===== config.mk =====
export PLATFORM = ihp-sg13g2
export DESIGN_NAME = mc_ctrl
export DESIGN_NICKNAME = d
export VERILOG_FILES = /design/src/rtl/mc_ctrl.sv
export SDC_FILE = /design/constraint.sdc
export NUM_CORES = 1
export LEC_CHECK = 0
export BUFFER_PORTS_ARGS = -buffer_cell sg13g2_buf_2
export CAP_MARGIN = 5
export CORE_AREA = 20 20 130 133
export CTS_BUF_LIST = sg13g2_buf_8
export CTS_CLUSTER_DIAMETER = 150
export DETAILED_ROUTE_END_ITERATION = 8
export DIE_AREA = 0 0 150 153
export PLACE_DENSITY = 0.61
export SYNTH_ARGS = -nofsm -noshare
export SYNTH_HDL_FRONTEND = slang
export SYNTH_SLANG_ARGS = --single-unit

===== constraint.sdc =====
create_clock -name Clk -period 1.1 [get_ports Clk]
set_input_delay 0.165 -clock Clk [delete_from_list [all_inputs] [get_ports Clk]]
set_output_delay 0.165 -clock Clk [all_outputs]
set_load 0.02 [all_outputs]

===== src/rtl/mc_ctrl.sv =====
// Multi-cycle MIPS main controller: latches the fetched word into IR and walks
// each instruction through a Moore FSM that drives PC, RF, ALU, EXT and DM controls.
module mc_ctrl (
    input  logic        Clk,
    input  logic        Rst,
    input  logic [31:0] Instr,
    input  logic        Zero,
    output logic [31:0] IR,
    output logic        PCWr,
    output logic [1:0]  NPCOp,
    output logic        IRWr,
    output logic        RFWr,
    output logic [1:0]  RegDst,
    output logic [1:0]  WDSel,
    output logic        ALUSrc,
    output logic [1:0]  ExtOp,
    output logic [1:0]  ALUOp,
    output logic        DMWr,
    output logic        Done,
    output logic        Illegal
);

    typedef enum logic [3:0] {
        FETCH  = 4'd0,
        DECODE = 4'd1,
        EXE_R  = 4'd2,
        WB_R   = 4'd3,
        EXE_I  = 4'd4,
        WB_I   = 4'd5,
        MEMADR = 4'd6,
        MEMRD  = 4'd7,
        MEMWB  = 4'd8,
        MEMWR  = 4'd9,
        BRANCH = 4'd10,
        JUMP   = 4'd11,
        JAL    = 4'd12,
        JR     = 4'd13
    } state_t;

    state_t state;

    logic [5:0] opcode;
    logic [5:0] funct;
    logic isAddu, isSubu, isJr, isOri, isLui, isLw, isSw, isBeq, isJ, isJal;

    // Decoding always looks at the latched IR so it stays stable across the instruction.
    assign opcode = IR[31:26];
    assign funct  = IR[5:0];
    assign isAddu = (opcode == 6'b000000) && (funct == 6'b100001);
    assign isSubu = (opcode == 6'b000000) && (funct == 6'b100011);
    assign isJr   = (opcode == 6'b000000) && (funct == 6'b001000);
    assign isOri  = (opcode == 6'b001101);
    assign isLui  = (opcode == 6'b001111);
    assign isLw   = (opcode == 6'b100011);
    assign isSw   = (opcode == 6'b101011);
    assign isBeq  = (opcode == 6'b000100);
    assign isJ    = (opcode == 6'b000010);
    assign isJal  = (opcode == 6'b000011);

    always_ff @(posedge Clk) begin
        if (Rst) begin
            state <= FETCH;
            IR    <= '0;
        end else begin
            case (state)
                FETCH: begin
                    IR    <= Instr;
                    state <= DECODE;
                end
                DECODE: begin
                    if (isAddu || isSubu)
                        state <= EXE_R;
                    else if (isOri || isLui)
                        state <= EXE_I;
                    else if (isLw || isSw)
                        state <= MEMADR;
                    else if (isBeq)
                        state <= BRANCH;
                    else if (isJ)
                        state <= JUMP;
                    else if (isJal)
                        state <= JAL;
                    else if (isJr)
                        state <= JR;
                    else
                        state <= FETCH;
                end
                EXE_R:  state <= WB_R;
                EXE_I:  state <= WB_I;
                MEMADR: state <= isLw ? MEMRD : MEMWR;
                MEMRD:  state <= MEMWB;
                // Final states, and any corrupted encoding, return to FETCH.
                default: state <= FETCH;
            endcase
        end
    end

    always_comb begin
        PCWr    = 1'b0;
        NPCOp   = 2'b00;
        IRWr    = 1'b0;
        RFWr    = 1'b0;
        RegDst  = 2'b00;
        WDSel   = 2'b00;
        ALUSrc  = 1'b0;
        ExtOp   = 2'b00;
        ALUOp   = 2'b00;
        DMWr    = 1'b0;
        Done    = 1'b0;
        Illegal = 1'b0;
        case (state)
            FETCH: begin
                IRWr = 1'b1;
                PCWr = 1'b1;
            end
            DECODE: begin
                Illegal = !(isAddu || isSubu || isJr || isOri || isLui ||
                            isLw || isSw || isBeq || isJ || isJal);
            end
            EXE_R: begin
                ALUOp = isSubu ? 2'b01 : 2'b00;
            end
            WB_R: begin
                ALUOp  = isSubu ? 2'b01 : 2'b00;
                RFWr   = 1'b1;
                RegDst = 2'b01;
                Done   = 1'b1;
            end
            EXE_I: begin
                ALUSrc = 1'b1;
                ALUOp  = 2'b10;
                ExtOp  = isLui ? 2'b10 : 2'b00;
            end
            WB_I: begin
                ALUSrc = 1'b1;
                ALUOp  = 2'b10;
                ExtOp  = isLui ? 2'b10 : 2'b00;
                RFWr   = 1'b1;
                Done   = 1'b1;
            end
            MEMADR, MEMRD: begin
                ALUSrc = 1'b1;
                ExtOp  = 2'b01;
            end
            MEMWB: begin
                ALUSrc = 1'b1;
                ExtOp  = 2'b01;
                RFWr   = 1'b1;
                WDSel  = 2'b01;
                Done   = 1'b1;
            end
            MEMWR: begin
                ALUSrc = 1'b1;
                ExtOp  = 2'b01;
                DMWr   = 1'b1;
                Done   = 1'b1;
            end
            BRANCH: begin
                ALUOp = 2'b01;
                NPCOp = 2'b01;
                PCWr  = Zero;
                Done  = 1'b1;
            end
            JUMP: begin
                PCWr  = 1'b1;
                NPCOp = 2'b10;
                Done  = 1'b1;
            end
            // Link value is the PC already advanced in FETCH, written alongside the jump.
            JAL: begin
                PCWr   = 1'b1;
                NPCOp  = 2'b10;
                RFWr   = 1'b1;
                RegDst = 2'b10;
                WDSel  = 2'b10;
                Done   = 1'b1;
            end
            JR: begin
                PCWr  = 1'b1;
                NPCOp = 2'b11;
                Done  = 1'b1;
            end
            default: begin
                PCWr = 1'b0;
            end
        endcase
        // Reset suppresses every architectural write in the same cycle.
        if (Rst) begin
            PCWr = 1'b0;
            IRWr = 1'b0;
            RFWr = 1'b0;
            DMWr = 1'b0;
        end
    end

endmodule

==> flow_metrics.env <==
export IMPL_status="complete, but fails checks"
export IMPL_failed_checks="negative setup slack"
export IMPL_crit_type="flip-flop to primary output"
export IMPL_min_to="IR[13]$_SDFFE_PP0P_"
export IMPL_io_buffer_count=83
export IMPL_layout_setup_ws_ns=-0.133
export IMPL_die_y_um=153
export IMPL_holdWs_ns=0.160
export IMPL_place_area_um2=4730
export IMPL_diodes=0
export IMPL_drt_iter0_markers=73
export IMPL_min_path_cells=3
export IMPL_tritoncts="done"
export IMPL_clk_path_buf_depth=2
export IMPL_worstSetupEndpointType="primary output"
export IMPL_drc=0
export IMPL_power_leakage_nw=449
export IMPL_core_region_area_um2=12000
export IMPL_first_global_vias=2108
export IMPL_cts_htree_levels=3
export IMPL_clock_fmax_ghz=0.811
export IMPL_dr_total_vias=1994
export IMPL_hp_start="Instr[13]"
export IMPL_wl_per_cell_um=22.3
export IMPL_grt_start_max_net_pins=9
export IMPL_reg2reg_depth=5
export IMPL_drv_slew=0
export IMPL_grt_overflow=0
export IMPL_ir_drop_mv=7.17
export IMPL_cp_required_ns=0.94
export IMPL_tightestPinTransition_ns=0.245
export IMPL_grt_total_usage_pct=5.33
export IMPL_hpwl_mm=7.30
export IMPL_synthFlopType="dfrbpq_1"
export IMPL_finalSetupViolCount=4
export IMPL_finalCritPeriodShare_pct=112
export IMPL_hp_class="input port to flip-flop"
export IMPL_final_common_cell="buf_2"
export IMPL_clock_latency_ns=0.17
export IMPL_slew_headroom_pct=90.2
export IMPL_area_growth_pct=48.2
export IMPL_die_w_um=150
export IMPL_finalCriticalPeriod_ns=1.23
export IMPL_drtAntennaViolNets=0
export IMPL_maxCapViolCount=0
export IMPL_pre_cts_slack_ns=0.0137
export IMPL_p_per_area_nw_per_um2=759
export IMPL_cts_root_buffer="buf_8"
export IMPL_antenna_found_initial=0
export IMPL_finalHoldViolations=0
export IMPL_dieArea_um2=23000
export IMPL_fin_skew_ns=0.00290
export IMPL_crit_path_cell_trace="or4_1 > nor3_2 > buf_1 > nand3b_1 > nor3_1 > buf_2"
export IMPL_design_area_um2=5220
export IMPL_reg2reg_slack_ns=0.04
export IMPL_path_max_fanout=2
export IMPL_fp_row_count=29
export IMPL_final_cell_mix="buf_2, nand2_1, tiehi, a21oi_1, dfrbpq_1"
export IMPL_start_util_pct=29.4
export IMPL_cp_start_kind="flip-flop"
export IMPL_fin_nets=437
export IMPL_cpMaxStageDelayCell="or4_1"
export IMPL_synth_warnings=1
export IMPL_grt_pass1_wl_mm=13.4
export IMPL_arrival_ns=1.07
export IMPL_critPathMaxStageDelay_ns=0.24
export IMPL_drv_fanout=0
export IMPL_clk_pin_slew_worst_paths_ns=0.03
export IMPL_r2r_start="IR[27]$_SDFFE_PP0P_"
export IMPL_netlist_area_um2=3520
export IMPL_yosysSeqAreaShare_pct=50.1
export IMPL_syn_inst=233
export IMPL_synth_cell_type_count=27
export IMPL_cp_top_family="simple AND/OR/NAND/NOR gates"
export IMPL_clock_sinks=36
export IMPL_place_gp_congestion=0.518
export IMPL_worstPathBufferInverterCount=2
export IMPL_vias_per_cell=4.94
export IMPL_drive_gt1_share_pct=34.2
export IMPL_taps=0
export IMPL_io_pins=84
export IMPL_tns_ns=-0.295
export IMPL_synth_area_per_cell_um2=15.1
export IMPL_wl_mm=9.00
export IMPL_firstDrtPassIters=4
export IMPL_rsz0062_at_grt="true"
export IMPL_cts_made_buffers=9
export IMPL_synth_seq_cells=36
export IMPL_reg2reg_to="state[1]$_SDFF_PP0_"
-- final cells by class --
type | count | area (um^2)
inverter | 5 | 29.0
fill | 776 | 6780
timing repair buffer | 140 | 1370
sequential | 36 | 1770
multi-input combinational | 174 | 1560
clock inverter | 4 | 21.8
clock buffer | 9 | 212
tie | 36 | 261
-- state kept, by name (all words and copies together), names as in the netlist --
register and cells:
IR 32, state 4
-- what timing repair did --
action                     in CTS  in global routing
gates resized for setup        17                 23
pin swaps                       7                  9
cloned                          0                  0
setup endpoints to repair       9                 14
hold buffers                    0                  0
hold endpoints to repair        0                  0
setup buffers                   6                  6
-- tightest hold or removal path: cells and delay by family --
| family | cells | cell delay [ns] |
|---|---|---|
| buffers and inverters | 1 | 0.06 |
| AND/OR/NAND/NOR | 1 | 0.03 |
| AO/OA/AOI/OAI | 1 | 0.04 |
-- cells in the mapped netlist (all sizes together) (3+ instances only) --
library cell	count	area (um^2)
nor2b	5	45.4
a22oi	3	32.5
and2	4	36.3
nor4	5	65.3
buf	17	229
o21ai	12	109
a21oi	37	336
nor3	3	27.2
nand2	73	533
nor2	15	109
inv	5	27.2
nand3	4	36.3
dfrbpq	36	1760
-- power by group --
group          switching, W  internal, W
clock              0.000374     0.000610
sequential        0.0000532      0.00198
combinational      0.000528     0.000419
-- worst max-delay path by stage --
stage / start / end / slack (ns) / cells after the start
6_report: IR[30]$_SDFFE_PP0P_ / Illegal / -0.13 / 6
5_1_grt: IR[2]$_SDFFE_PP0P_ / Illegal / -0.22 / 6
2_1_floorplan: IR[27]$_SDFFE_PP0P_ / Illegal / 0.01 / 6
3_3_place_gp: IR[31]$_SDFFE_PP0P_ / ALUOp[0] / 0.02 / 6
4_1_cts: IR[27]$_SDFFE_PP0P_ / Illegal / -0.15 / 6
3_5_place_dp: IR[31]$_SDFFE_PP0P_ / ALUOp[0] / 0.01 / 6
-- through the flow --
stage / std cells / utilization, % / power, W
2_1_floorplan: 268 / - / 0.00257
3_3_place_gp: 382 / 39.4 / 0.00292
3_5_place_dp: 382 / 39.4 / 0.00293
4_1_cts: 401 / 42.3 / 0.00396
5_1_grt: 404 / 43.5 / 0.00415
6_report: 404 / 43.5 / 0.00396
-- logic make-up (layout without fill, tap and decap cells) --
| kind of cell | count (synthesis) | in the layout | share of synthesized area (%) |
|---|---|---|---|
| buf+inv | 22 | 158 | 7.26 |
| simple gates | 119 | 119 | 27.8 |
| other cells | 1 | 36 | 0.206 |
| compound gates | 54 | 54 | 14.3 |
| flops | 36 | 36 | 50.1 |
| xor+xnor | 1 | 1 | 0.412 |
-- routing by layer --
metal	up-vias	global-route usage (%)	wire length (um)
Metal5	-	0	0
Metal4	0	0	49
Metal2	863	12.9	4850
Metal3	16	8.77	4100
Metal1	1115	-	-
No activity file was read; power rests on OpenSTA's default activity.
